## src/rtl/arbitro_rr_destinos.sv

```systemverilog
// Weighted round-robin scheduler: pops one of four input FIFOs per cycle and
// forwards the returned word a cycle later to the output FIFO named by its top two bits.
// Define ARB_RR_STATS_EN to add the words_total / stall_cycles counters.
module arbitro_rr_destinos #(
  parameter int DATA_WIDTH = 6,
  parameter int WEIGHT     = 4
) (
  input  logic                  clk,
  input  logic                  reset,
  input  logic                  empty_P0,
  input  logic                  empty_P1,
  input  logic                  empty_P2,
  input  logic                  empty_P3,
  input  logic [DATA_WIDTH-1:0] data_in_P0,
  input  logic [DATA_WIDTH-1:0] data_in_P1,
  input  logic [DATA_WIDTH-1:0] data_in_P2,
  input  logic [DATA_WIDTH-1:0] data_in_P3,
  input  logic                  almost_full_P0,
  input  logic                  almost_full_P1,
  input  logic                  almost_full_P2,
  input  logic                  almost_full_P3,
  output logic                  pop_F0,
  output logic                  pop_F1,
  output logic                  pop_F2,
  output logic                  pop_F3,
  output logic                  push_F0,
  output logic                  push_F1,
  output logic                  push_F2,
  output logic                  push_F3,
`ifdef ARB_RR_STATS_EN
  output logic [15:0]           words_total,
  output logic [15:0]           stall_cycles,
`endif
  output logic [DATA_WIDTH-1:0] data_out
);

  localparam int              CNT_W    = $clog2(WEIGHT) + 1;
  localparam logic [CNT_W-1:0] WEIGHT_C = CNT_W'(WEIGHT);

  typedef enum logic {IDLE, SERVE} state_t;

  state_t           state_q, state_d;
  logic [1:0]       ptr_q, ptr_d;
  logic [CNT_W-1:0] cnt_q, cnt_d;
  logic [1:0]       last_q, last_d;
  logic             vld_q, vld_d;
  logic [1:0]       sel_q, sel_d;
  logic             rst_dly_q;

  logic [3:0]       empty_v;
  logic             stall;
  logic             cont;
  logic             grant_vld;
  logic [1:0]       grant_idx;
  logic [1:0]       scan_start;
  logic [3:0]       pop_v;
  logic [3:0]       push_v;
  logic             push_en;
  logic [DATA_WIDTH-1:0] w;
  logic [1:0]       dest;

  assign empty_v = {empty_P3, empty_P2, empty_P1, empty_P0};
  assign stall   = almost_full_P0 | almost_full_P1 | almost_full_P2 | almost_full_P3;

  // First requester at or after start, wrapping mod 4; returns {found, index}.
  function automatic logic [2:0] scan_first(input logic [3:0] req, input logic [1:0] start);
    logic [2:0] r;
    logic [1:0] idx;
    r = 3'b000;
    for (int k = 3; k >= 0; k--) begin
      idx = start + 2'(k);
      if (req[idx]) r = {1'b1, idx};
    end
    return r;
  endfunction

  assign cont = (state_q == SERVE) && !empty_v[last_q] && (cnt_q < WEIGHT_C);

  always_comb begin
    grant_vld  = 1'b0;
    grant_idx  = last_q;
    scan_start = ptr_q;
    ptr_d      = ptr_q;
    cnt_d      = cnt_q;
    last_d     = last_q;
    state_d    = state_q;
    // A stall suspends the burst rather than ending it, so state and count are held.
    if (!reset && !rst_dly_q && !stall) begin
      if ((state_q == SERVE) && empty_v[last_q]) begin
        scan_start = last_q + 2'd1;
        ptr_d      = last_q + 2'd1;
      end
      if (cont) begin
        grant_vld = 1'b1;
        grant_idx = last_q;
      end else begin
        {grant_vld, grant_idx} = scan_first(~empty_v, scan_start);
      end
      if (grant_vld) begin
        cnt_d   = cont ? cnt_q + CNT_W'(1) : CNT_W'(1);
        last_d  = grant_idx;
        state_d = SERVE;
        if (cnt_d == WEIGHT_C) ptr_d = grant_idx + 2'd1;
      end else begin
        state_d = IDLE;
      end
    end
    vld_d = grant_vld;
    sel_d = grant_vld ? grant_idx : sel_q;
  end

  always_ff @(posedge clk) begin
    if (reset) begin
      state_q   <= IDLE;
      ptr_q     <= 2'd0;
      cnt_q     <= '0;
      last_q    <= 2'd0;
      vld_q     <= 1'b0;
      sel_q     <= 2'd0;
      rst_dly_q <= 1'b1;
    end else begin
      state_q   <= state_d;
      ptr_q     <= ptr_d;
      cnt_q     <= cnt_d;
      last_q    <= last_d;
      vld_q     <= vld_d;
      sel_q     <= sel_d;
      rst_dly_q <= 1'b0;
    end
  end

  assign pop_v  = grant_vld ? (4'(1) << grant_idx) : 4'd0;
  assign pop_F0 = pop_v[0];
  assign pop_F1 = pop_v[1];
  assign pop_F2 = pop_v[2];
  assign pop_F3 = pop_v[3];

  // Forwarding stage: word popped last cycle goes out now; reset drops it.
  always_comb begin
    case (sel_q)
      2'd0:    w = data_in_P0;
      2'd1:    w = data_in_P1;
      2'd2:    w = data_in_P2;
      default: w = data_in_P3;
    endcase
  end

  assign push_en  = vld_q && !reset;
  assign dest     = w[DATA_WIDTH-1 -: 2];
  assign push_v   = push_en ? (4'(1) << dest) : 4'd0;
  assign push_F0  = push_v[0];
  assign push_F1  = push_v[1];
  assign push_F2  = push_v[2];
  assign push_F3  = push_v[3];
  assign data_out = push_en ? w : '0;

`ifdef ARB_RR_STATS_EN
  logic [15:0] words_q;
  logic [15:0] stalls_q;

  always_ff @(posedge clk) begin
    if (reset) begin
      words_q  <= 16'd0;
      stalls_q <= 16'd0;
    end else begin
      if (push_en && (words_q != 16'hFFFF)) words_q <= words_q + 16'd1;
      if (stall && !(&empty_v) && (stalls_q != 16'hFFFF)) stalls_q <= stalls_q + 16'd1;
    end
  end

  assign words_total  = words_q;
  assign stall_cycles = stalls_q;
`endif

endmodule

```

## config.mk

```make
export PLATFORM = ihp-sg13g2
export DESIGN_NAME = arbitro_rr_destinos
export DESIGN_NICKNAME = d
export VERILOG_FILES = /design/src/rtl/arbitro_rr_destinos.sv
export SDC_FILE = /design/constraint.sdc
export NUM_CORES = 1
export LEC_CHECK = 0
export BUFFER_PORTS_ARGS = -buffer_cell sg13g2_buf_4
export CAP_MARGIN = 20
export CORE_MARGIN = 17
export CORE_UTILIZATION = 40
export DETAILED_ROUTE_END_ITERATION = 10
export HOLD_SLACK_MARGIN = 0.15
export PLACE_DENSITY_LB_ADDON = 0.15
export SLEW_MARGIN = 20
export SYNTH_ARGS = -nofsm -noshare
export SYNTH_HDL_FRONTEND = slang
export SYNTH_SLANG_ARGS = --single-unit
```

## constraint.sdc

```tcl
create_clock -name clk -period 2 [get_ports clk]
set_clock_uncertainty 0.15 [all_clocks]
set_input_delay 0.1 -clock clk [delete_from_list [all_inputs] [get_ports clk]]
set_output_delay 0.1 -clock clk [all_outputs]
set_load 0.005 [all_outputs]
```

==> results of run 1 <==
## critical path: stages, from the launching register on
cell	delay [ns]
dfrbpq_2	0.22
buf_2	0.11
nand2_1	0.08
a221oi_1	0.18
o21ai_1	0.08
buf_4	0.10
nor4_1	0.14
a21o_1	0.14
nor3_2	0.08
nor4_2	0.15
buf_4	0.13
## power breakdown
part / internal (mW) / switching [mW] / total, mW
Clock: 0.0554 / 0.0549 / 0.110
Combinational: 0.0469 / 0.0273 / 0.0742
Sequential: 0.325 / 0.00122 / 0.326
Total: 0.427 / 0.0835 / 0.511
## placed cells by master, fill, tap and decap left out, types with 3 or more instances in the layout
| cell type | synthesis | final |
|---|---|---|
| a21oi_1 | 9 | 9 |
| a221oi_1 | 3 | 3 |
| a22oi_1 | 3 | 3 |
| and2_1 | 11 | 11 |
| buf_1 | 4 | 4 |
| buf_4 | 0 | 51 |
| dfrbpq_1 | 12 | 11 |
| inv_1 | 11 | 11 |
| mux2_1 | 5 | 5 |
| mux4_1 | 6 | 6 |
| nand2_1 | 6 | 6 |
| nand3_1 | 3 | 3 |
| nand3b_1 | 3 | 3 |
| nor2_1 | 12 | 12 |
| nor2b_1 | 8 | 8 |
| nor3_2 | 3 | 3 |
| nor4_1 | 4 | 3 |
| nor4_2 | 2 | 3 |
| o21ai_1 | 9 | 9 |
| or2_1 | 3 | 3 |
| tiehi | 1 | 12 |
## path summary, 6_finish.rpt
path / start / slack [ns] / end / cells past startpoint
worst min register to register: cnt_q[1] / 0.21 / cnt_q[1] / 2
worst max register to register: last_q[1] / 0.34 / ptr_q[0] / 7
worst max-delay path: last_q[0] / 0.17 / pop_F0 / 10
worst min-delay path: empty_P3 / 0.19 / sel_q[1] / 5
## layer usage
| layer | share of wire | global-route usage | vias to the layer above | wire length [um] |
|---|---|---|---|---|
| Metal1 | - | - | 601 | - |
| Metal3 | 0.45 | 0.0946 | 32 | 2190 |
| Metal5 | 0 | 0 | - | 0 |
| Metal4 | 0.030 | 0 | 0 | 147 |
| Metal2 | 0.52 | 0.164 | 528 | 2500 |
## cell families (layout without fill, tap and decap cells)
group / count (synthesis) / after routing / synth area share
buf+inv: 16 / 69 / 0.0678
compound gates: 26 / 26 / 0.134
other cells: 1 / 12 / 0.00366
flops: 12 / 12 / 0.297
simple gates: 64 / 64 / 0.317
mux: 13 / 13 / 0.181
## registers in the layout (all words and copies together) (netlist names)
name / count
cnt_q: 3
rst_dly_q: 1
ptr_q: 2
vld_q: 1
state_q: 1
last_q: 2
sel_q: 2
## timing repair
action	CTS	global route
hold buffers	2	0
setup buffers	0	2
setup endpoints to repair	0	4
endpoints found under the hold margin	3	0
resized for setup	0	3
## area by class of cell
| cell class | count | area (um^2) |
|---|---|---|
| Clock buffer | 3 | 43.5 |
| Fill cell | 265 | 1960 |
| Inverter | 11 | 59.9 |
| Multi-Input combinational cell | 103 | 1260 |
| Sequential cell | 12 | 590 |
| Tie cell | 12 | 87.1 |
| Timing Repair Buffer | 55 | 767 |
==> flow_summary.toml, run 1 <==
[outcome]
status = "finished clean"

[timing]
tightest_slew_ns = 0.364
holdWs_ns = 0.195
finalSetupViolations = 0
rsz0062_at_grt = "false"
period_needed_ns = 1.83
worst_slack_ns = 0.173
hold_viol = 0
drv_fanout = 0
tns_ns = 0
max_freq_mhz = 547
fin_crit_sh = 0.913
slew_headroom = 0.855
finalMaxSlewViolations = 0

[floorplan]
core_area_um2 = 4770
nWellTaps = 0
initial_core_util = 0.416
row_count = 18
pin_count = 48
die_h_um = 104
die_x_um = 104
dieArea_um2 = 10900

[routing]
dr.pass1.iters = 4
drt_iter0_markers = 107
drcViolationCount = 0
dr_total_vias = 1161
routed_wl_mm = 4.84
vias_per_cell = 5.92
wl_per_cell_um = 24.7
ant_nets = 0

[cts]
clk_latency_ns = 0.18
htreeDepth = 1
cts_tree = "done"
numCtsBuffers = 3
cts-root-buf = "buf_4"
cts_num_sinks = 12
clk_pin_slew_worst_paths_ns = 0.05
ctsLongestPathBuffers = 2

[cells_and_area]
drive_above_1_share = 0.332
diodes = 0
area_growth_pct = 41.9
fin_area_um2 = 2810
layout.cells.non_filler = 196
num-nets-final = 232
fin_util = 0.589

[critical_path]
startpoint_type = "register"
crit_fanout = 6
cp.arrival_ns = 1.58
cp-end-kind = "output port"
critPathKind = "register to output port"
critical_path_required_ns = 1.75

[placement]
globalplace.congestion = 0.502
place_ws_ns = 0.264
place_area_um2 = 2700
dp_cells = 189
dp_hpwl_mm = 4.17
io_buffers = 47

[yosys]
synth_top_area_cell = "dfrbpq_1"
yosys_warnings = 1
synth_commonest_cells = "dfrbpq_1 (12), nor2_1 (12), and2_1 (11), inv_1 (11)"
ys_seq_elements = 12
netlist_area_um2 = 1980
synth_top_area_share = 0.297
synth_ff_type = "dfrbpq_1"
syn-instance-count = 132
synth.distinct_cells = 30
synth_seq_area_share = 0.297
synthTopCellsByArea = "dfrbpq_1 (30%), mux4_1 (12%), and2_1 (5.0%)"
synth.avg_cell_area_um2 = 15.0

[flow_run]
cap_violations = 0

[global_routing]
grt_pass1_vias = 1150
grt.overflow.total = 0
grt_usage = 0.0623
grt_pass1_wl_mm = 7.60
antenna_found_initial = 0
grt_start_max_net_pins = 9

[power]
fin_total_pwr_mw = 0.511
pwr_density_cell_nw_per_um2 = 182
ir_drop_uv = 1400
leakage_nw = 142

[hold_path]
hold_path.class = "input pin to register"
Note: power is estimated with default switching activity, not from simulation.
==> inputs of run 2 (changes only) <==
--- a/config.mk
+++ b/config.mk
@@ -9,3 +9,3 @@
 export CAP_MARGIN = 20
-export CORE_MARGIN = 17
+export CORE_MARGIN = 20
 export CORE_UTILIZATION = 40
--- a/constraint.sdc
+++ b/constraint.sdc
@@ -4,2 +4,2 @@
 set_output_delay 0.1 -clock clk [all_outputs]
-set_load 0.005 [all_outputs]
+set_load 0.05 [all_outputs]
==> run 2 against run 1 <==
- first-iteration DRC count fell by 60%
- critical path depth is the same
- clock power about the same
- non-clock buffer count rose by 8
- combinational power increased by 4.4%
- flip-flop and latch count stayed put
- maximum frequency down 5.4%
- global-route usage decreased by 0.58 points
- die area rose by 12%
- critical path type unchanged
==> flow_summary.toml, run 2 (same netlist as run 1, synthesis figures left out) <==
[cts]
ctsLongestPathBuffers = 2
cts-root-buf = "buf_4"
clk_latency_ns = 0.17
clk_pin_slew_worst_paths_ns = 0.05
numCtsBuffers = 3
cts_num_sinks = 12
cts_tree = "done"
htreeDepth = 1

[global_routing]
antenna_found_initial = 0
grt_start_max_net_pins = 9
grt_pass1_wl_mm = 7.60
grt_pass1_vias = 1152
grt.overflow.total = 0
grt_usage = 0.0566

[routing]
ant_nets = 0
dr_total_vias = 1156
routed_wl_mm = 5.05
dr.pass1.iters = 4
drt_iter0_markers = 43
vias_per_cell = 5.67
wl_per_cell_um = 24.8
drcViolationCount = 0

[cells_and_area]
layout_common_cells = "buf_4 (49), nor2_1 (12), tiehi (12), buf_1 (12)"
fin_util = 0.640
num-nets-final = 240
largest_register_ffs = 3
diodes = 0
area_growth_pct = 45.5
fin_area_um2 = 2880
mostFrequentLayoutCell = "buf_4"
fillers = 240
largest_register = "cnt_q"
drive_above_1_share = 0.319

[critical_path]
critPathKind = "register to output port"
crit_fanout = 6
r2r_cells = 7
cp-end-kind = "output port"
startpoint_type = "register"
cp.arrival_ns = 1.68
r2r_setup_slack_ns = 0.30
critical_path_required_ns = 1.75
reg2reg_from = "last_q[1]"
r2r_end = "ptr_q[0]"

[floorplan]
nWellTaps = 0
pin_count = 48
dieArea_um2 = 12200
initial_core_util = 0.440
die_h_um = 110
core_area_um2 = 4500
die_x_um = 110
row_count = 17

[power]
ir_drop_uv = 2410
leakage_nw = 122
pwr_density_cell_nw_per_um2 = 178

[flow_run]
cap_violations = 0

[placement]
dp_hpwl_mm = 4.31
globalplace.congestion = 0.480
io_buffers = 47
place_ws_ns = 0.197
place_area_um2 = 2710

[timing]
finalMaxSlewViolations = 0
drv_fanout = 0
worst_slack_ns = 0.0682
hold_viol = 0
tns_ns = 0
tightest_slew_ns = 0.318
holdWs_ns = 0.188
fin_crit_sh = 0.966
period_needed_ns = 1.93
finalSetupViolations = 0
max_freq_mhz = 518
slew_headroom = 0.873

[hold_path]
hold_path.class = "register to register"
min_delay_path_depth = 2
min-delay-start = "cnt_q[1]"
whs_endpoint = "cnt_q[1]"

[outcome]
status = "finished clean"
run 2: how the worst max path moves through the flow:
| stage | start | end | slack [ns] | cells after the start |
|---|---|---|---|---|
| floorplan | last_q[0] | pop_F0 | 0.06 | 7 |
| global placement | last_q[0] | pop_F0 | 0.28 | 9 |
| detailed placement | last_q[0] | pop_F0 | 0.20 | 9 |
| CTS | last_q[0] | pop_F0 | 0.04 | 9 |
| global route | last_q[0] | pop_F0 | -0.04 | 10 |
| finish | last_q[0] | pop_F0 | 0.07 | 10 |
run 2: area by class of cell:
class	count	area (um^2)	share of cell area
clock buffer	3	43.5	0.0151
inverter	11	59.9	0.0208
multi-input combinational	103	1270	0.439
sequential	12	590	0.205
tie	12	87.1	0.0302
timing repair buffer	63	836	0.290
run 2: metal layers:
metal | vias to the layer above | wire, um | GRT usage
Metal4 | 0 | 112 | 0
Metal1 | 615 | - | -
Metal2 | 513 | 3220 | 0.163
Metal3 | 28 | 1720 | 0.0753
Metal5 | - | 0 | 0
run 2: metrics by stage:
stage / cells / total power [mW]
final: 204 / 0.512
after floorplan: 143 / 0.359
after global placement: 191 / 0.402
after detailed placement: 191 / 0.403
after global routing: 204 / 0.529
after CTS: 199 / 0.515
run 2: power breakdown:
group / switching (mW) / total (mW) / internal [mW]
logic: 0.0289 / 0.0775 / 0.0485
registers: 0.00130 / 0.327 / 0.325
clock network: 0.0526 / 0.108 / 0.0553
run 2: what timing repair did:
action	in CTS	in global routing
hold buffers	3	0
pin swaps	1	3
gates resized for setup	1	4
endpoints found under the setup margin	1	3
setup buffers	2	5
hold endpoints to repair	7	0
run 2: critical path: stages, from the launching register on:
cell      delay (ns)
dfrbpq_2        0.22
buf_2           0.11
and2_1          0.11
a22oi_1         0.08
o21ai_1         0.23
a221oi_1        0.15
o21ai_1         0.13
buf_1           0.12
nor2_1          0.05
nor4_2          0.18
buf_8           0.13
==> inputs of run 3 (changes only) <==
--- a/config.mk
+++ b/config.mk
@@ -10,3 +10,3 @@
 export CORE_MARGIN = 20
-export CORE_UTILIZATION = 40
+export CORE_UTILIZATION = 51
 export DETAILED_ROUTE_END_ITERATION = 10
--- a/constraint.sdc
+++ b/constraint.sdc
@@ -4,2 +4,2 @@
 set_output_delay 0.1 -clock clk [all_outputs]
-set_load 0.05 [all_outputs]
+set_load 0.01 [all_outputs]
==> run 3 against run 2 <==
- first-iteration DRC count rose to 2.9 times the previous value
- flip-flop and latch count unchanged
- maximum frequency up 4.2%
- clock power down 28%
- largest cell class unchanged
==> flow_summary.toml, run 3 (same netlist as run 1, synthesis figures left out) <==
[outcome]
status = "finished clean"

[critical_path]
startpoint_type = "register"
endpoint = "pop_F0"
crit_fanout = 8
cp-end-kind = "output port"
critPathKind = "register to output port"
r2r_setup_slack_ns = 0.36
reg2reg_from = "last_q[1]"
r2r_end = "ptr_q[0]"
cp-startpoint = "last_q[1]"
critical_path_required_ns = 1.75
r2r_cells = 7
cp.arrival_ns = 1.60

[cells_and_area]
diodes = 0
area_growth_pct = 42.9
num-nets-final = 236
fin_util = 0.806
drive_above_1_share = 0.320
mostFrequentLayoutCell = "buf_4"
layout.cells.non_filler = 200
largest_register_ffs = 3
layout_common_cells = "buf_4 (48), nor2_1 (12), tiehi (12)"
largest_register = "cnt_q"

[placement]
io_buffers = 47
place_ws_ns = 0.314
globalplace.congestion = 0.528
dp_cells = 188
dp_hpwl_mm = 4.46

[floorplan]
pin_count = 48
initial_core_util = 0.564
core_area_um2 = 3510
die_x_um = 102
nWellTaps = 0
row_count = 15
dieArea_um2 = 10500
die_h_um = 102

[routing]
dr.pass1.iters = 4
routed_wl_mm = 5.34
dr_total_vias = 1178
drcViolationCount = 0
metal4_length_um = 173
wl_per_cell_um = 26.7
drt_iter0_markers = 126
metal3_length_mm = 2.10
vias_per_cell = 5.89
ant_nets = 0
metal2Wirelength_mm = 3.07

[cts]
htreeDepth = 1
clk_pin_slew_worst_paths_ns = 0.07
clk_latency_ns = 0.17
cts-root-buf = "buf_2"
cts_num_sinks = 12
numCtsBuffers = 3
ctsLongestPathBuffers = 2
cts_tree = "done"

[global_routing]
antenna_found_initial = 0
grt_pass1_wl_mm = 7.88
grt_start_max_net_pins = 9
grt_pass1_vias = 1152
grt_usage = 0.0695
grt.overflow.total = 0

[timing]
holdWs_ns = 0.185
slew_headroom = 0.859
finalSetupViolations = 0
drv_fanout = 0
tightest_slew_ns = 0.354
period_needed_ns = 1.85
tns_ns = 0
fin_crit_sh = 0.927
worst_slack_ns = 0.147
finalMaxSlewViolations = 0
rsz0062_at_grt = "false"
max_freq_mhz = 540
hold_viol = 0

[power]
leakage_nw = 66.1
ir_drop_uv = 1770
pwr_density_cell_nw_per_um2 = 169

[hold_path]
hold_path.class = "input pin to register"

[flow_run]
cap_violations = 0
run 3: changes by cell type in the layout (fill, tap and decap cells not counted):
cell     previous run  this run
buf_2               1         3
nor2b_1             7         8
buf_4              49        48
buf_8               1         0
nor2b_2             1         0
buf_1              12         8
run 3: stage by stage:
step / power (mW) / instance area, um^2
3_5_place_dp: 0.402 / 2690
4_1_cts: 0.479 / 2770
6_report: 0.479 / 2830
2_1_floorplan: 0.358 / 2060
5_1_grt: 0.496 / 2830
3_3_place_gp: 0.399 / 2690
run 3: where the power goes:
| group | switching (mW) | total [mW] | internal (mW) |
|---|---|---|---|
| clock network | 0.0479 | 0.0780 | 0.0300 |
| logic | 0.0284 | 0.0764 | 0.0479 |
| registers | 0.00133 | 0.325 | 0.323 |
| total | 0.0777 | 0.479 | 0.401 |
run 3: repair_timing:
item | 4_1_cts | 5_1_grt
resized for setup | 0 | 2
setup buffers | 0 | 6
hold buffers | 3 | 0
endpoints found under the hold margin | 8 | 0
setup endpoints to repair | 0 | 2
run 3: layer usage:
layer,vias to the layer above,global-route usage,share of wire
Metal1,606,-,-
Metal5,-,0,0.00037
Metal3,38,0.102,0.39
Metal2,532,0.188,0.57
Metal4,2,0,0.032
run 3: final cells by class:
type / instances / area (um^2)
Clock buffer: 3 / 27.2
Fill cell: 146 / 680
Inverter: 11 / 59.9
Multi-Input combinational cell: 103 / 1260
Sequential cell: 12 / 590
Tie cell: 12 / 87.1
Timing Repair Buffer: 59 / 804
run 3: worst min-delay path by stage:
stage	end	slack, ns	cells after the start	startpoint
detailed placement	rst_dly_q	0.07	1	reset
global route	ptr_q[1]	0.19	5	almost_full_P2
floorplan	rst_dly_q	-0.02	0	reset
finish	ptr_q[1]	0.18	5	almost_full_P2
global placement	rst_dly_q	0.07	1	reset
CTS	sel_q[1]	0.16	5	empty_P0
run 3: worst max-delay path, cell delays in order (launching register included):
cell and delay, ns:
dfrbpq_1 0.30, nor2_1 0.09, a221oi_1 0.17, o21ai_1 0.10, buf_4 0.11, nor4_1 0.15, a21o_1 0.14, nor3_2 0.08
nor4_2 0.16, buf_4 0.14
